**src/rtl/multicycle_sequencer_if.sv**
```systemverilog
// ---------------------------------------------------------------------------
// multicycle_sequencer_if
//   Bus bundle between the multi-cycle sequencer and its datapath neighbours:
//   instruction memory fetch, the instruction register, ALU / register-file
//   strobes and the data-memory req/ack handshake.
//
//   imem_addr  : instruction memory address (sequencer -> imem)
//   imem_rdata : instruction word, one cycle after imem_addr (imem -> sequencer)
//   ir         : instruction register (sequencer -> control unit)
//   alu_en     : one-cycle ALU operate strobe
//   dmem_req   : data memory request, held until dmem_ack
//   dmem_we    : 1 = store, 0 = load, valid while dmem_req
//   dmem_ack   : one-cycle completion pulse (dmem -> sequencer)
//   rf_we      : one-cycle register-file write strobe
//   wb_sel     : writeback mux select, 1 = memory data, 0 = ALU result
//
//   master : the sequencer side.  slave : the datapath / memory side.
// ---------------------------------------------------------------------------
interface multicycle_sequencer_if #(
  parameter int PC_W    = 6,
  parameter int INSTR_W = 32
);
  logic [PC_W-1:0]    imem_addr;
  logic [INSTR_W-1:0] imem_rdata;
  logic [INSTR_W-1:0] ir;
  logic               alu_en;
  logic               dmem_req;
  logic               dmem_we;
  logic               dmem_ack;
  logic               rf_we;
  logic               wb_sel;

  modport master (
    output imem_addr, ir, alu_en, dmem_req, dmem_we, rf_we, wb_sel,
    input  imem_rdata, dmem_ack
  );

  modport slave (
    input  imem_addr, ir, alu_en, dmem_req, dmem_we, rf_we, wb_sel,
    output imem_rdata, dmem_ack
  );
endinterface

```
**src/rtl/multicycle_sequencer.sv**
```systemverilog
// ---------------------------------------------------------------------------
// multicycle_sequencer
//   Control sequencer for the multi-cycle 32-bit core. Owns the program
//   counter and instruction register and walks every instruction through
//   FETCH -> DECODE -> EXECUTE -> (MEM) -> (WRITEBACK), issuing one-cycle
//   ALU / register-file strobes and a req/ack handshake to data memory.
//
//   Opcode = ir[31:28]: F = HALT, D = LOAD, E = STORE, anything else = ALU.
//
// Ports
//   clk      : rising-edge clock
//   clkreset : asynchronous, active-low reset
//   start    : leaves IDLE; ignored in every other state
//   bus      : multicycle_sequencer_if.master (imem, ir, strobes, dmem)
//   busy     : high in every state except IDLE and HALT
//   halted   : high in HALT (terminal until reset)
//   retired  : saturating count of completed instructions
//   err      : sticky data-memory timeout flag
//
// Build option
//   MEM_TIMEOUT_EN : when defined, a request left unacknowledged for
//                    MEM_TIMEOUT cycles is abandoned, err is set and the
//                    sequencer halts. When undefined, MEM waits forever and
//                    err is constant 0.
// ---------------------------------------------------------------------------
module multicycle_sequencer #(
  parameter int PC_W        = 6,
  parameter int INSTR_W     = 32,
  parameter int CNT_W       = 16,
  parameter int MEM_TIMEOUT = 15
) (
  input  logic                   clk,
  input  logic                   clkreset,
  input  logic                   start,
  multicycle_sequencer_if.master bus,
  output logic                   busy,
  output logic                   halted,
  output logic [CNT_W-1:0]       retired,
  output logic                   err
);

  typedef enum logic [2:0] {
    S_IDLE,
    S_FETCH,
    S_DECODE,
    S_EXECUTE,
    S_MEM,
    S_WRITEBACK,
    S_HALT
  } state_t;

  localparam logic [3:0] OP_LOAD  = 4'hD;
  localparam logic [3:0] OP_STORE = 4'hE;
  localparam logic [3:0] OP_HALT  = 4'hF;

  state_t           state;
  logic [PC_W-1:0]  pc;
  logic [3:0]       ir_op;
  logic [3:0]       rdata_op;
  logic [CNT_W-1:0] retired_inc;

  assign ir_op       = bus.ir[INSTR_W-1 -: 4];
  assign rdata_op    = bus.imem_rdata[INSTR_W-1 -: 4];
  assign bus.imem_addr = pc;

  // Saturate instead of wrapping so software can tell "very many" from "few".
  assign retired_inc = (retired == '1) ? retired : retired + CNT_W'(1);

`ifdef MEM_TIMEOUT_EN
  localparam int TO_W = (MEM_TIMEOUT < 2) ? 1 : $clog2(MEM_TIMEOUT + 1);
  logic [TO_W-1:0] mem_cnt;
`else
  // Constant 0: no timeout hardware exists in this build.
  assign err = (MEM_TIMEOUT < 0);
`endif

  // NOTE: every register here is updated with non-blocking assignments so all
  // of them see the pre-edge values of each other, exactly like real flops.
  always_ff @(posedge clk or negedge clkreset) begin
    if (!clkreset) begin
      state        <= S_IDLE;
      pc           <= '0;
      // NOTE: ir is a plain register, not a memory, so it is reset like any
      // other flop; the control unit then sees a defined word out of reset.
      bus.ir       <= '0;
      bus.alu_en   <= 1'b0;
      bus.dmem_req <= 1'b0;
      bus.dmem_we  <= 1'b0;
      bus.rf_we    <= 1'b0;
      bus.wb_sel   <= 1'b0;
      busy         <= 1'b0;
      halted       <= 1'b0;
      retired      <= '0;
`ifdef MEM_TIMEOUT_EN
      mem_cnt      <= '0;
      err          <= 1'b0;
`endif
    end else begin
      // NOTE: the single-cycle strobes default low every clock; only the
      // transition into the owning state raises them, so they can never
      // stick high for more than one cycle.
      bus.alu_en <= 1'b0;
      bus.rf_we  <= 1'b0;
      bus.wb_sel <= 1'b0;

      case (state)
        S_IDLE: begin
          if (start) begin
            state <= S_FETCH;
            busy  <= 1'b1;
          end
        end

        // imem_addr already equals pc; the memory registers the read here.
        S_FETCH: state <= S_DECODE;

        // The fetched word is valid now. Its opcode decides the EXECUTE
        // strobe so alu_en is a registered output aligned with EXECUTE.
        S_DECODE: begin
          bus.ir     <= bus.imem_rdata;
          bus.alu_en <= (rdata_op != OP_HALT);
          state      <= S_EXECUTE;
        end

        S_EXECUTE: begin
          case (ir_op)
            OP_HALT: begin
              state  <= S_HALT;
              busy   <= 1'b0;
              halted <= 1'b1;
            end
            OP_LOAD, OP_STORE: begin
              state        <= S_MEM;
              bus.dmem_req <= 1'b1;
              bus.dmem_we  <= (ir_op == OP_STORE);
`ifdef MEM_TIMEOUT_EN
              mem_cnt      <= '0;
`endif
            end
            default: begin
              state     <= S_WRITEBACK;
              bus.rf_we <= 1'b1;
            end
          endcase
        end

        // Request is held until the ack pulse; it drops the cycle after.
        // An ack on the final allowed cycle takes priority over the timeout.
        S_MEM: begin
          if (bus.dmem_ack) begin
            bus.dmem_req <= 1'b0;
            bus.dmem_we  <= 1'b0;
            if (ir_op == OP_STORE) begin
              pc      <= pc + PC_W'(1);
              retired <= retired_inc;
              state   <= S_FETCH;
            end else begin
              bus.rf_we  <= 1'b1;
              bus.wb_sel <= 1'b1;
              state      <= S_WRITEBACK;
            end
          end
`ifdef MEM_TIMEOUT_EN
          else if (mem_cnt == TO_W'(MEM_TIMEOUT - 1)) begin
            bus.dmem_req <= 1'b0;
            bus.dmem_we  <= 1'b0;
            err          <= 1'b1;
            busy         <= 1'b0;
            halted       <= 1'b1;
            state        <= S_HALT;
          end else begin
            mem_cnt <= mem_cnt + TO_W'(1);
          end
`endif
        end

        // pc wraps naturally at 2**PC_W.
        S_WRITEBACK: begin
          pc      <= pc + PC_W'(1);
          retired <= retired_inc;
          state   <= S_FETCH;
        end

        S_HALT: state <= S_HALT;

        default: state <= S_IDLE;
      endcase
    end
  end

endmodule

```
**src/flat_wrapper.sv**
```systemverilog
// flat-port wrapper written by rule: the top's interface ports become plain ports
module multicycle_sequencer_flat 
#(
  parameter int PC_W        = 6,
  parameter int INSTR_W     = 32,
  parameter int CNT_W       = 16,
  parameter int MEM_TIMEOUT = 15
)
  (clk, clkreset, start, busy, halted, retired, err, bus_imem_addr, bus_ir, bus_alu_en, bus_dmem_req, bus_dmem_we, bus_rf_we, bus_wb_sel, bus_imem_rdata, bus_dmem_ack);
  multicycle_sequencer_if #(.PC_W(PC_W), .INSTR_W(INSTR_W)) bus_i ();
  input  logic clk;
  input  logic clkreset;
  input  logic start;
  output logic busy;
  output logic halted;
  output logic [CNT_W-1:0] retired;
  output logic err;
  output wire logic [$bits(bus_i.imem_addr)-1:0] bus_imem_addr;
  output wire logic [$bits(bus_i.ir)-1:0] bus_ir;
  output wire logic [$bits(bus_i.alu_en)-1:0] bus_alu_en;
  output wire logic [$bits(bus_i.dmem_req)-1:0] bus_dmem_req;
  output wire logic [$bits(bus_i.dmem_we)-1:0] bus_dmem_we;
  output wire logic [$bits(bus_i.rf_we)-1:0] bus_rf_we;
  output wire logic [$bits(bus_i.wb_sel)-1:0] bus_wb_sel;
  input wire logic [$bits(bus_i.imem_rdata)-1:0] bus_imem_rdata;
  input wire logic [$bits(bus_i.dmem_ack)-1:0] bus_dmem_ack;
  assign bus_imem_addr = bus_i.imem_addr;
  assign bus_ir = bus_i.ir;
  assign bus_alu_en = bus_i.alu_en;
  assign bus_dmem_req = bus_i.dmem_req;
  assign bus_dmem_we = bus_i.dmem_we;
  assign bus_rf_we = bus_i.rf_we;
  assign bus_wb_sel = bus_i.wb_sel;
  assign bus_i.imem_rdata = bus_imem_rdata;
  assign bus_i.dmem_ack = bus_dmem_ack;
  multicycle_sequencer #(.PC_W(PC_W), .INSTR_W(INSTR_W), .CNT_W(CNT_W), .MEM_TIMEOUT(MEM_TIMEOUT)) u_core (.clk(clk), .clkreset(clkreset), .start(start), .bus(bus_i), .busy(busy), .halted(halted), .retired(retired), .err(err));
endmodule
```
**config.mk**
```make
export PLATFORM = asap7
export DESIGN_NAME = multicycle_sequencer_flat
export DESIGN_NICKNAME = d
export VERILOG_FILES = /design/src/rtl/multicycle_sequencer_if.sv /design/src/rtl/multicycle_sequencer.sv /design/src/flat_wrapper.sv
export SDC_FILE = /design/constraint.sdc
export NUM_CORES = 1
export LEC_CHECK = 0
export ABC_CLOCK_PERIOD_IN_PS = 315
export CELL_PAD_IN_SITES_DETAIL_PLACEMENT = 0
export CELL_PAD_IN_SITES_GLOBAL_PLACEMENT = 1
export CORE_MARGIN = 1.2
export CORE_UTILIZATION = 52
export CORNER = BC
export CTS_BUF_LIST = BUFx2_ASAP7_75t_R
export DETAILED_ROUTE_END_ITERATION = 12
export DONT_BUFFER_PORTS = 1
export HOLD_SLACK_MARGIN = 5.0
export PLACE_DENSITY_LB_ADDON = 0.1
export SLEW_MARGIN = 15
export SYNTH_ARGS = -nofsm -noshare
export SYNTH_HDL_FRONTEND = slang
export SYNTH_SLANG_ARGS = --single-unit
```
**constraint.sdc**
```tcl
# times in ps, capacitances in fF
create_clock -name clk -period 315 [get_ports clk]
set_input_delay 0 -clock clk [delete_from_list [all_inputs] [get_ports clk]]
set_output_delay 0 -clock clk [all_outputs]
set_load 1 [all_outputs]
```
Word level (Yosys, flattened, before mapping). Cells that the tools add are included.

Memory bits (read-only): 0. Latch bits: 0. Memory bits (writable): 0. Flip-flop bits (word level): 64. Memories kept: 0.

Equal/unequal tests: 16. Bitwise logic cells: 0. Multiply operators: 0. Shift-type cells: 0. $add $sub $neg: 2. Multiplexer cells: 26. Order comparisons: 0. Reduce and logical (&&, ||, !) cells: 11. Divide/modulo/power cells: 0.

Operators by type and width (number): $mux W16 (3); $pmux W16 S2 (1); $pmux W3 S7 (1); $add A16 B1 Y16 const B (1); $eq A16 B16 Y1 const B (1); $eq A4 B4 Y1 const B (3); $mux W6 (2); $pmux W6 S2 (1); $mux W1 (10); $eq A3 B3 Y1 const B (3); $mux W3 (3); $reduce_and A3 Y1 (3); $pmux W1 S2 (4); $add A6 B1 Y6 const B (1); $eq A3 B2 Y1 const B (2); $ne A2 B1 Y1 const B (3); $reduce_bool A2 Y1 (3); $ne A2 B2 Y1 const B (2); $ne A4 B4 Y1 const B (1); $pmux W2 S2 (1); $reduce_and A2 Y1 (2); $eq A3 B1 Y1 const B (1); $logic_not A3 Y1 (1); $reduce_or A3 Y1 (1); $reduce_or A2 Y1 (1).

Depth between registers and ports, before layout. Gate-level depths: netlist of the first run.

Depth after elaboration: 5. Mapped depth: 7.

Worst setup path before layout of the first run. OpenSTA, ideal clock, no wires.

Kind: reg2reg. Start point: register u_core.retired[0]. End point: register u_core.retired[0]. Buffers on the path: 1. Slack: 106.6 ps. Library setup time: 14.7 ps. Arrival time: 193.7 ps. Clock period less this slack: 208.4 ps. Stages on the path, launching flop included: 7. Cell sequence: DFFASRHQNx1 OR5x1 OR4x1 NOR2x1 BUFx3 OR2x2 XNOR2x2.

Word-level cells in the longest chain between the ends: 5.

RTL lines: start: declaration (RTL line multicycle_sequencer.sv:38) `output logic [CNT_W-1:0] retired,`; start signal: assignment (RTL line multicycle_sequencer.sv:155) `retired <= retired_inc;`; start signal: assignment (RTL line multicycle_sequencer.sv:180) `retired <= retired_inc;`; $add A16 B1 Y16 or $eq A16 B16 Y1 (tied branches) (RTL line multicycle_sequencer.sv:67) `assign retired_inc = (retired == '1) ? retired : retired + CNT_W'(1);`; $mux W16 (*) (RTL line multicycle_sequencer.sv:67); $mux W16 (RTL line multicycle_sequencer.sv:153) `if (ir_op == OP_STORE) begin`; $mux W16 (RTL line multicycle_sequencer.sv:150) `if (bus.dmem_ack) begin`; $pmux W16 S2 (*) (RTL line multicycle_sequencer.sv:106) `case (state)`.

Every way passes the cells marked *; elsewhere a longest branch is shown, timed or not. The select of a mux whose other input is x is not followed. A chain may end at the register's enable or synchronous reset.

Worst setup path after layout of the first run.
Start point: register u_core.retired[0]. End point: register u_core.retired[3].

The elaborated chain is that of the path after synthesis.

==> results of run 1 <==
[path summary, 6_finish.rpt]
kind	slack (ps)	start	depth (start not counted)	end
worst max-delay path	84	u_core.retired[0]	5	u_core.retired[3]
worst min-delay path	-0.9	clkreset	2	u_core.bus.ir[24]
worst max register to register	84	u_core.retired[0]	5	u_core.retired[3]
worst min register to register	39	u_core.halted	1	u_core.halted
max in group asynchronous	268	clkreset	2	u_core.bus.imem_addr[5]
min in group clk	7	start	5	u_core.state[0]
[synthesized netlist by cell type (all sizes together)]
master,number
AND5,2
AND4,2
INV,64
XNOR2,18
OR3,16
OA22,2
OR2,6
OR5,3
NOR2,6
AND2,33
AO21,34
BUF,12
NOR3,2
AOI21,1
TIEHI,1
TIELO,1
NAND2,3
OA211,1
OAI21,4
OR4,12
AND3,2
OA21,6
DFFASRHQN,64
[logic make-up after synthesis]
group | count (synthesis)
AND/OR/NAND/NOR | 87
flip-flops | 64
buffers and inverters | 76
other | 2
XOR/XNOR | 18
AO/OA/AOI/OAI | 48
[through the flow]
stage | instances | worst slack [ps] | total power, uW | hold WS [ps]
floorplan | 358 | 106.6 | 932.1 | -16.90
global placement | 415 | 92.77 | 971.7 | -15.67
detailed placement | 415 | 89.58 | 976.0 | -15.79
CTS | 534 | 83.88 | 1306 | -34.56
global route | 575 | 77.19 | 1381 | 5.199
finish | 575 | 83.95 | 1333 | -0.9107
[flip-flops by register name, summed over array words and instances (netlist names)]
name	cells
u_core.bus.ir	32
u_core.retired	16
u_core.bus.imem_addr	6
u_core.state	3
u_core.bus.alu_en	1
u_core.bus.dmem_req	1
u_core.bus.dmem_we	1
u_core.bus.rf_we	1
u_core.bus.wb_sel	1
u_core.busy	1
u_core.halted	1
[layer usage]
layer / GRT usage [%] / vias to the layer above / wire (um)
M1: - / 1272 / -
M2: 18.06 / 1774 / 330
M3: 14.79 / 240 / 456
M4: 4.645 / 51 / 130
M5: 2.625 / 0 / 38
M6: 0 / 0 / 0
M7: 0 / - / 0
[power breakdown]
group	switching, uW	internal [uW]	total (uW)
clock	113	51.3	165
sequential	77.2	440	518
combinational	297	353	650
total	487	845	1330
[final cells by class]
| type | instances | area, um2 | area share [%] |
|---|---|---|---|
| Sequential cell | 64 | 24.26 | 40.85 |
| Clock inverter | 6 | 0.4374 | 0.7366 |
| Timing Repair Buffer | 147 | 10.76 | 18.12 |
| Multi-Input combinational cell | 153 | 15.63 | 26.32 |
| Clock buffer | 10 | 0.7290 | 1.228 |
| Inverter | 64 | 2.799 | 4.714 |
| Tap cell | 66 | 1.925 | 3.241 |
| Tie cell | 65 | 2.843 | 4.788 |
==> results.yml, run 1 <==
power_and_ir_drop:
  vdd.ir_drop.worst_v: 0.005531
  p_leak_uw: 0.02779
  power_per_cell_area_nw_per_um2: 22440
cts:
  ctsLongestPathBuffers: 2
  cts_max_level: 3
  tritoncts_clock_tree: "done"
  cts.sinks: 64
  numCtsBuffers: 9
  cts_hold_buffers: 103
  worstSkewPairLatency_ps: 46
  cts_post_setup_buffers_inserted: 0
  path_clk_slew_ps: 26
  cts_root_buffer: "BUFx2_ASAP7_75t_R"
  cts_resized: 0
yosys:
  synthXorXnorAreaFrac_pct: 6.740
  synth_seq_area_share_pct: 55.52
  synth_comb_area_leader: "simple AND/OR/NAND/NOR gates"
  area_fraction_in_compound_gates_after_synthesis_pct: 10.48
  yosys_warnings: 1
  fraction_of_the_mapped_netlist_area_in_simple_logic_gates_pct: 18.55
  synthDominantAreaCellType: "DFFASRHQNx1_ASAP7_75t_R"
  synth_adder_area_share_pct: 0
  synthesis.area_um2: 43.70
  synth_top_area_share_pct: 55.52
  synth.top_cells.by_area: "DFFASRHQNx1_ASAP7_75t_R (56%), AO21x1_ASAP7_75t_R (6.8%), AND2x2_ASAP7_75t_R (6.6%)"
  synth.ff_latch_count: 64
  syn_inst: 295
  average_footprint_of_a_synthesized_cell_um2: 0.1481
  cell_variety_after_synth: 25
floorplan:
  io-pin-count: 98
  floorplan.die_area_um2: 133.8
  overall_die_width_um: 11.57
  floorplan.rows: 33
  initial_utilization_pct: 54.06
  die_height_um: 11.57
  core_area_um2: 80.83
routing:
  firstDrtPassIters: 4
  via_per_inst: 5.803
  detailroute.via_count: 3337
  postRouteWirelength_um: 956
  post_dr_wirelength_cell_um: 1.663
  postRouteAntennaNets: 0
  drt_first_iter_violations: 61
  post-route-drc-count: 0
outcome:
  failed_checks: "hold timing"
  outcome: "complete, but fails checks"
worst_setup_path:
  worst-setup-path-type: "reg2reg"
  crit_path_start_kind: "flip-flop"
  cp-end-kind: "flip-flop"
  path_buf_inv: 0
  worstPathRequired_ps: 346
  cell_by_cell_listing_of_the_critical_path: "OR5x1 -> OR4x1 -> NOR2x1 -> OR5x1 -> XNOR2x2"
  max_stage_delay_ps: 57
  crit_fanout: 13
  cpMostUsedCell: "OR5x1_ASAP7_75t_R"
  data_arrival_at_the_endpoint_of_the_critical_path_ps: 262
  cp_slowest_cell: "DFFASRHQNx1_ASAP7_75t_R"
  critical_path.top_delay_family: "simple AND/OR/NAND/NOR gates"
finish:
  final_nets: 540
  share_of_layout_cells_above_drive_strength_1_pct: 44.20
  final_cell_area_um2: 59.38
  n_fill_cell: 399
  area_delta_synth_final_pct: 35.90
  antenna_cells_inserted: 0
  final_design_utilization_pct: 73.47
  layout.cells.most_common_list: "BUFx2_ASAP7_75t_R (154), INVx1_ASAP7_75t_R (64), DFFASRHQNx1_ASAP7_75t_R (64), TIEHIx1_ASAP7_75t_R (64), AO21x1_ASAP7_75t_R (34)"
  final_common_cell: "BUFx2_ASAP7_75t_R"
placement:
  place.gp.congestion: 0.5411
  numPortBuffers: 0
  detailedPlacementHpwl_um: 579.8
  placement.cell_area_um2: 47.72
sta:
  finalMaxSlewViolations: 0
  whs_ps: -0.9107
  setup_total_negative_slack_ps: 0
  hold_vio_cnt_final: 1
  grt_setup_unrepaired: "no"
  min_period_over_period_pct: 73.35
  max_clock_freq_ghz: 4.328
  clock_tree_skew_after_final_layout_ps: 4.692
  setup_viol: 0
  timing.slew.headroom_pct: 34.16
  timing.final.crit_period_ps: 231.1
  worstMarginPinSlew_ps: 210.7
grt:
  grt_max_degree: 65
  grt_pass1_vias: 2992
  globalRoute.totalOverflow: 0
  wire_length_of_the_first_global_routing_pass_um: 1418
  gr-usage-all-layers_pct: 8.075
flow_run:
  maxCapViolations: 0
hold_path:
  hp-class: "in2async"
No activity file was read; power rests on OpenSTA's default activity.
==> inputs of run 2 (changes only) <==
- ABC_AREA: default -> 1
- ABC_CLOCK_PERIOD_IN_PS: 315 -> 210
- CORE_UTILIZATION: 52 -> 46
- clock period: 315 -> 210 ps (I/O delays scaled with it)
==> run 2 against run 1 <==
  * Register-to-register slack worse by 77 ps
  * First-iteration DRC count down 8.2%
  * Largest power group unchanged
  * The flow now finishes without violations
  * Worst hold slack better by 7.0 ps
==> results.yml, run 2 <==
finish:
  largest-register: "u_core.bus.ir"
  share_of_layout_cells_above_drive_strength_1_pct: 45.95
  final_common_cell: "BUFx2_ASAP7_75t_R"
  final_nets: 636
  layout.cells.most_common_list: "BUFx2_ASAP7_75t_R (187), INVx1_ASAP7_75t_R (68), DFFASRHQNx1_ASAP7_75t_R (64), TIEHIx1_ASAP7_75t_R (64), NAND2x1_ASAP7_75t_R (49)"
  area_delta_synth_final_pct: 37.92
  largest_register_ffs: 32
  final_cell_count_no_fill: 681
  final_cell_area_um2: 69.26
  antenna_cells_inserted: 0
floorplan:
  floorplan.die_area_um2: 165.0
  io-pin-count: 98
  initial_utilization_pct: 47.20
  die_height_um: 12.85
  core_area_um2: 106.4
  overall_die_width_um: 12.85
  floorplan.rows: 38
worst_setup_path:
  critical_path.reg2reg.startpoint: "u_core.state[0]"
  crit_fanout: 20
  path_buf_inv: 3
  max_stage_delay_ps: 54
  data_arrival_at_the_endpoint_of_the_critical_path_ps: 237
  cell_by_cell_listing_of_the_critical_path: "NAND2x1 -> OR2x2 -> BUFx6f -> NAND2x1 -> OA21x2 -> BUFx2 -> BUFx2"
  worst-setup-path-type: "reg2reg"
  cp-end-kind: "flip-flop"
  cp_slowest_cell: "DFFASRHQNx1_ASAP7_75t_R"
  worstPathRequired_ps: 243
  critical_path.top_delay_family: "simple AND/OR/NAND/NOR gates"
  crit_path_start_kind: "flip-flop"
  startpoint: "u_core.state[0]"
hold_path:
  hp-class: "in2async"
cts:
  tritoncts_clock_tree: "done"
  numCtsBuffers: 9
  cts.sinks: 64
  ctsLongestPathBuffers: 2
  worstSkewPairLatency_ps: 46
  cts_max_level: 3
  path_clk_slew_ps: 25
  cts_root_buffer: "BUFx2_ASAP7_75t_R"
sta:
  clock_tree_skew_after_final_layout_ps: 4.955
  grt_setup_unrepaired: "no"
  whs_ps: 6.046
  timing.final.crit_period_ps: 203.5
  timing.slew.headroom_pct: 25.95
  setup_total_negative_slack_ps: 0
  hold_vio_cnt_final: 0
  min_period_over_period_pct: 96.89
  setup_viol: 0
  finalMaxSlewViolations: 0
  worstMarginPinSlew_ps: 237.0
  max_clock_freq_ghz: 4.915
routing:
  m2_length_um: 364
  route.m3.wl_um: 606
  dr_wl_m4_um: 118
  postRouteWirelength_um: 1151
  post_dr_wirelength_cell_um: 1.690
  firstDrtPassIters: 4
  via_per_inst: 5.673
  detailroute.via_count: 3863
  post-route-drc-count: 0
  drt_first_iter_violations: 56
  postRouteAntennaNets: 0
yosys:
  synth.most_common_cell: "INVx1_ASAP7_75t_R"
  synth_top_area_share_pct: 48.32
  synth.ff_latch_count: 64
  dominantRegCellSynth: "DFFASRHQNx1_ASAP7_75t_R"
  syn_inst: 351
  asyncSetResetFlopFracSynth_pct: 100.0
  synthDominantAreaCellType: "DFFASRHQNx1_ASAP7_75t_R"
  yosys_warnings: 1
  top_cell_types_by_occurrence_after_synthesis: "INVx1_ASAP7_75t_R (68), DFFASRHQNx1_ASAP7_75t_R (64), NAND2x1_ASAP7_75t_R (49)"
  synth_seq_area_share_pct: 48.32
  synth.top_cells.by_area: "DFFASRHQNx1_ASAP7_75t_R (48%), NAND2x1_ASAP7_75t_R (8.5%), OAI21x1_ASAP7_75t_R (7.9%)"
  cell_variety_after_synth: 29
  average_footprint_of_a_synthesized_cell_um2: 0.1431
  synthesis.area_um2: 50.21
placement:
  detailedPlacementHpwl_um: 701.9
  numPortBuffers: 0
  placement.cell_area_um2: 55.23
  post-place-cells: 488
  place.gp.congestion: 0.5272
flow_run:
  maxCapViolations: 0
grt:
  gr-usage-all-layers_pct: 7.758
  wire_length_of_the_first_global_routing_pass_um: 1641
  grt_pass1_vias: 3470
  globalRoute.totalOverflow: 0
  grt_max_degree: 65
power_and_ir_drop:
  power_per_cell_area_nw_per_um2: 34790
  p_leak_uw: 0.03484
  vdd.ir_drop.worst_v: 0.01005
outcome:
  outcome: "finished, final reports clean"
## run 2: cell types whose count changed in the layout (fill, tap and decap cells not counted), sizes merged, moves of 12 or more
cell and change:
OAI21 +30, OA21 +29, AO21 -29, XOR2 +18
NAND2 +52, AND2 -28, OR3 -15, BUF +40
OR4 -12, XNOR2 -17, NOR2 +19
## run 2: cells by family (layout without fill, tap and decap cells)
family          after synthesis  after routing  synth area share (%)
compound gates               81             81                 17.54
buf+inv                      85            276                 8.537
flops                        64             64                 48.32
xor+xnor                     19             19                 6.098
simple gates                100            100                 19.34
other cells                   2             65                0.1742
## run 2: stage by stage
stage	worst slack [ps]	utilization (%)	total power (uW)
floorplan	13.36	-	1682
global placement	15.33	51.92	1784
detailed placement	13.99	51.92	1789
CTS	7.544	60.02	2286
global route	1.440	65.10	2501
finish	6.521	65.10	2409
## run 2: path summary, 6_finish.rpt
path	cells after the start	endpoint	slack [ps]
min in group clk	6	u_core.bus.wb_sel	9
worst max-delay path	7	u_core.bus.ir[13]	7
worst min register to register	1	u_core.retired[15]	37
worst min-delay path	3	u_core.bus.imem_addr[4]	6
max in group asynchronous	3	u_core.bus.ir[19]	144
worst max register to register	7	u_core.bus.ir[13]	7
## run 2: what timing repair did
item / in CTS / in global routing
endpoints found under the hold margin: 113 / 29
endpoints found under the setup margin: 0 / 1
setup buffers: 0 / 1
gates resized for setup: 0 / 0
hold buffers: 103 / 73
## run 2: final cells by class
type	count	area, um2
inverter	74	3.368
clock buffer	11	0.8019
sequential	64	24.26
timing repair buffer	186	13.88
fill	526	37.12
tap	76	2.216
clock inverter	5	0.3062
multi-input combinational	200	21.58
tie	65	2.843
## run 2: power by group
group          switching [uW]  internal [uW]
clock network             167           77.4
registers                 152            700
logic                     610            702
total                     930           1480
## run 2: worst register-to-register path: stages (launching register included)
cell	delay, ps
DFFASRHQNx1_ASAP7_75t_R	54
NAND2x1_ASAP7_75t_R	15
OR2x2_ASAP7_75t_R	35
BUFx6f_ASAP7_75t_R	30
NAND2x1_ASAP7_75t_R	17
OA21x2_ASAP7_75t_R	16
BUFx2_ASAP7_75t_R	12
BUFx2_ASAP7_75t_R	12
## run 2: per-layer routing
layer | global-route usage [%] | part of all wire [%] | vias up
M6 | 0 | 0 | 0
M2 | 14.88 | 32 | 2057
M3 | 16.20 | 53 | 249
M5 | 3.472 | 5.3 | 0
M1 | - | - | 1497
M7 | 0 | 0 | -
M4 | 3.467 | 10 | 60
==> inputs of run 3 (changes only) <==
- SETUP_SLACK_MARGIN: default -> 50.0
==> run 3 against run 2 <==
  * Non-clock buffer count grew 38
  * Fmax grew 12%
  * Combinational power grew 11%
  * Worst hold slack gained 3.9 ps
  * Critical path depth shrank 1
  * Wire length grew 15%
  * Cell area grew 11%
  * First-iteration DRC count grew 120%
  * Via count grew 9.7%
  * Sequential share of layout area shrank 3.5 points
  * Critical path type unchanged
  * Largest power group unchanged
==> results.yml, run 3 (same netlist as run 2, synthesis figures left out) <==
sta:
  min_period_over_period_pct: 86.13
  max_clock_freq_ghz: 5.528
  whs_ps: 9.935
  worstMarginPinSlew_ps: 222.6
  clock_tree_skew_after_final_layout_ps: 4.575
  setup_viol: 0
  setup_total_negative_slack_ps: 0
  timing.slew.headroom_pct: 30.45
  hold_vio_cnt_final: 0
  timing.final.crit_period_ps: 180.9
  finalMaxSlewViolations: 0
  grt_setup_unrepaired: "yes"
power_and_ir_drop:
  power.switching_uw: 1059
  clock_power_share_pct: 9.6
  p_leak_uw: 0.04477
  power.combinational.fraction_pct: 56.4
  switching_share_pct: 40.78
  finalPower_uw: 2596
  power.internal_uw: 1537
  seq_power_share_pct: 34.0
  power_per_cell_area_nw_per_um2: 33720
  vdd.ir_drop.worst_v: 0.01214
finish:
  antenna_cells_inserted: 0
  largest-register: "u_core.bus.ir"
  final_nets: 675
  layout.cells.most_common_list: "BUFx2_ASAP7_75t_R (183), INVx1_ASAP7_75t_R (64), DFFASRHQNx1_ASAP7_75t_R (64), TIEHIx1_ASAP7_75t_R (64), NAND2x2_ASAP7_75t_R (40)"
  largest_register_ffs: 32
  final_common_cell: "BUFx2_ASAP7_75t_R"
  share_of_layout_cells_above_drive_strength_1_pct: 56.06
  final_cell_count_no_fill: 720
  area_delta_synth_final_pct: 53.31
floorplan:
  io-pin-count: 98
  floorplan.die_area_um2: 165.0
  die_height_um: 12.85
  floorplan.rows: 38
  overall_die_width_um: 12.85
  core_area_um2: 106.4
  initial_utilization_pct: 47.20
hold_path:
  timing.hold.worst.start: "bus_dmem_ack"
  worst_hold_path.endpoint: "u_core.bus.wb_sel"
  hold_path_depth: 6
  hp-class: "in2reg"
worst_setup_path:
  critical_path.top_delay_family: "simple AND/OR/NAND/NOR gates"
  worst-setup-path-type: "reg2reg"
  data_arrival_at_the_endpoint_of_the_critical_path_ps: 213
  max_stage_delay_ps: 52
  cp-end-kind: "flip-flop"
  register_to_register_setup_slack_ps: 29
  path_buf_inv: 1
  ff_to_ff_path_depth: 6
  cell_by_cell_listing_of_the_critical_path: "NOR2x2 -> BUFx3 -> NAND3x1 -> NOR3x1 -> XOR2x2 -> OAI21x1"
  crit_fanout: 6
  reg2reg_to: "u_core.retired[14]"
  crit_path_start_kind: "flip-flop"
  critical_path.reg2reg.startpoint: "u_core.retired[0]"
  worstPathRequired_ps: 242
  cp_slowest_cell: "DFFASRHQNx1_ASAP7_75t_R"
placement:
  post-place-cells: 491
  place.gp.congestion: 0.5552
  detailedPlacementHpwl_um: 697.8
  numPortBuffers: 0
grt:
  grt_pass1_vias: 3751
  groute.layer.m3.usage_pct: 17.87
  groute.layer.m2.usage_pct: 16.98
  gr-usage-all-layers_pct: 8.501
  global_route.peak_usage_layer: "M3"
  globalRoute.totalOverflow: 0
  wire_length_of_the_first_global_routing_pass_um: 1815
  grt_max_degree: 65
  grt_use_m4_pct: 3.804
cts:
  cts.sinks: 64
  tritoncts_clock_tree: "done"
  numCtsBuffers: 9
  cts_max_level: 3
  ctsLongestPathBuffers: 2
  worstSkewPairLatency_ps: 47
  path_clk_slew_ps: 25
  cts_root_buffer: "BUFx2_ASAP7_75t_R"
routing:
  via_per_inst: 5.886
  post_dr_wirelength_cell_um: 1.843
  postRouteAntennaNets: 0
  drt_first_iter_violations: 124
  post-route-drc-count: 0
  firstDrtPassIters: 5
  detailroute.via_count: 4238
  postRouteWirelength_um: 1327
outcome:
  outcome: "finished, final reports clean"
flow_run:
  maxCapViolations: 0
-- run 3: final cells by class --
type                            instances  area [um2]
Inverter                               74       3.455
Sequential cell                        64       24.26
Fill cell                             464       29.39
Clock inverter                          7      0.4811
Tap cell                               76       2.216
Clock buffer                            9      0.6561
Tie cell                               65       2.843
Multi-Input combinational cell        201       24.32
Timing Repair Buffer                  224       18.75
-- run 3: per-layer routing --
layer / part of all wire (%) / wire length (um) / vias to the layer above
M6: 0 / 0 / 0
M5: 4.6 / 61 / 0
M7: 0 / 0 / -
M4: 11 / 150 / 75
M1: - / - / 1576
M2: 31 / 405 / 2246
M3: 54 / 710 / 341
-- run 3: through the flow --
stage	setup WS (ps)	utilization, %	instance area [um2]
2_1_floorplan	18.03	-	54.92
3_3_place_gp	15.03	53.23	56.63
3_5_place_dp	13.49	53.23	56.63
4_1_cts	27.14	66.43	70.67
5_1_grt	22.10	72.37	76.98
6_report	29.12	72.37	76.98
-- run 3: worst max path at each step --
stage                                 start                      end  slack, ps  cells after the start
after floorplan           u_core.bus.ir[31]        u_core.retired[6]         18                      7
after global placement    u_core.bus.ir[28]  u_core.bus.imem_addr[0]         15                      7
after detailed placement  u_core.bus.ir[28]  u_core.bus.imem_addr[0]         13                      7
after CTS                 u_core.bus.ir[28]  u_core.bus.imem_addr[4]         27                      8
after global routing        u_core.state[2]       u_core.retired[12]         22                      9
final                     u_core.retired[0]       u_core.retired[14]         29                      6
-- run 3: worst register-to-register path, stage delays in order (launching register included) --
cell	delay, ps
DFFASRHQNx1_ASAP7_75t_R	52
NOR2x2_ASAP7_75t_R	15
BUFx3_ASAP7_75t_R	19
NAND3x1_ASAP7_75t_R	30
NOR3x1_ASAP7_75t_R	19
XOR2x2_ASAP7_75t_R	23
OAI21x1_ASAP7_75t_R	9
-- run 3: power groups by stage --
| stage | combinational [uW] | clock (uW) | sequential, uW |
|---|---|---|---|
| 6_report | 1460 | 250 | 882 |
| 5_1_grt | 1520 | 266 | 891 |
| 4_1_cts | 1320 | 254 | 868 |
| 3_5_place_dp | 994 | 0 | 884 |
| 3_3_place_gp | 989 | 0 | 882 |
| 2_1_floorplan | 940 | 0 | 879 |
-- run 3: what timing repair did --
item,CTS,global route
hold buffers,109,65
resized for setup,47,16
setup endpoints to repair,58,60
hold endpoints to repair,125,38
cloned,6,3
setup buffers,25,5
pin swaps,17,13
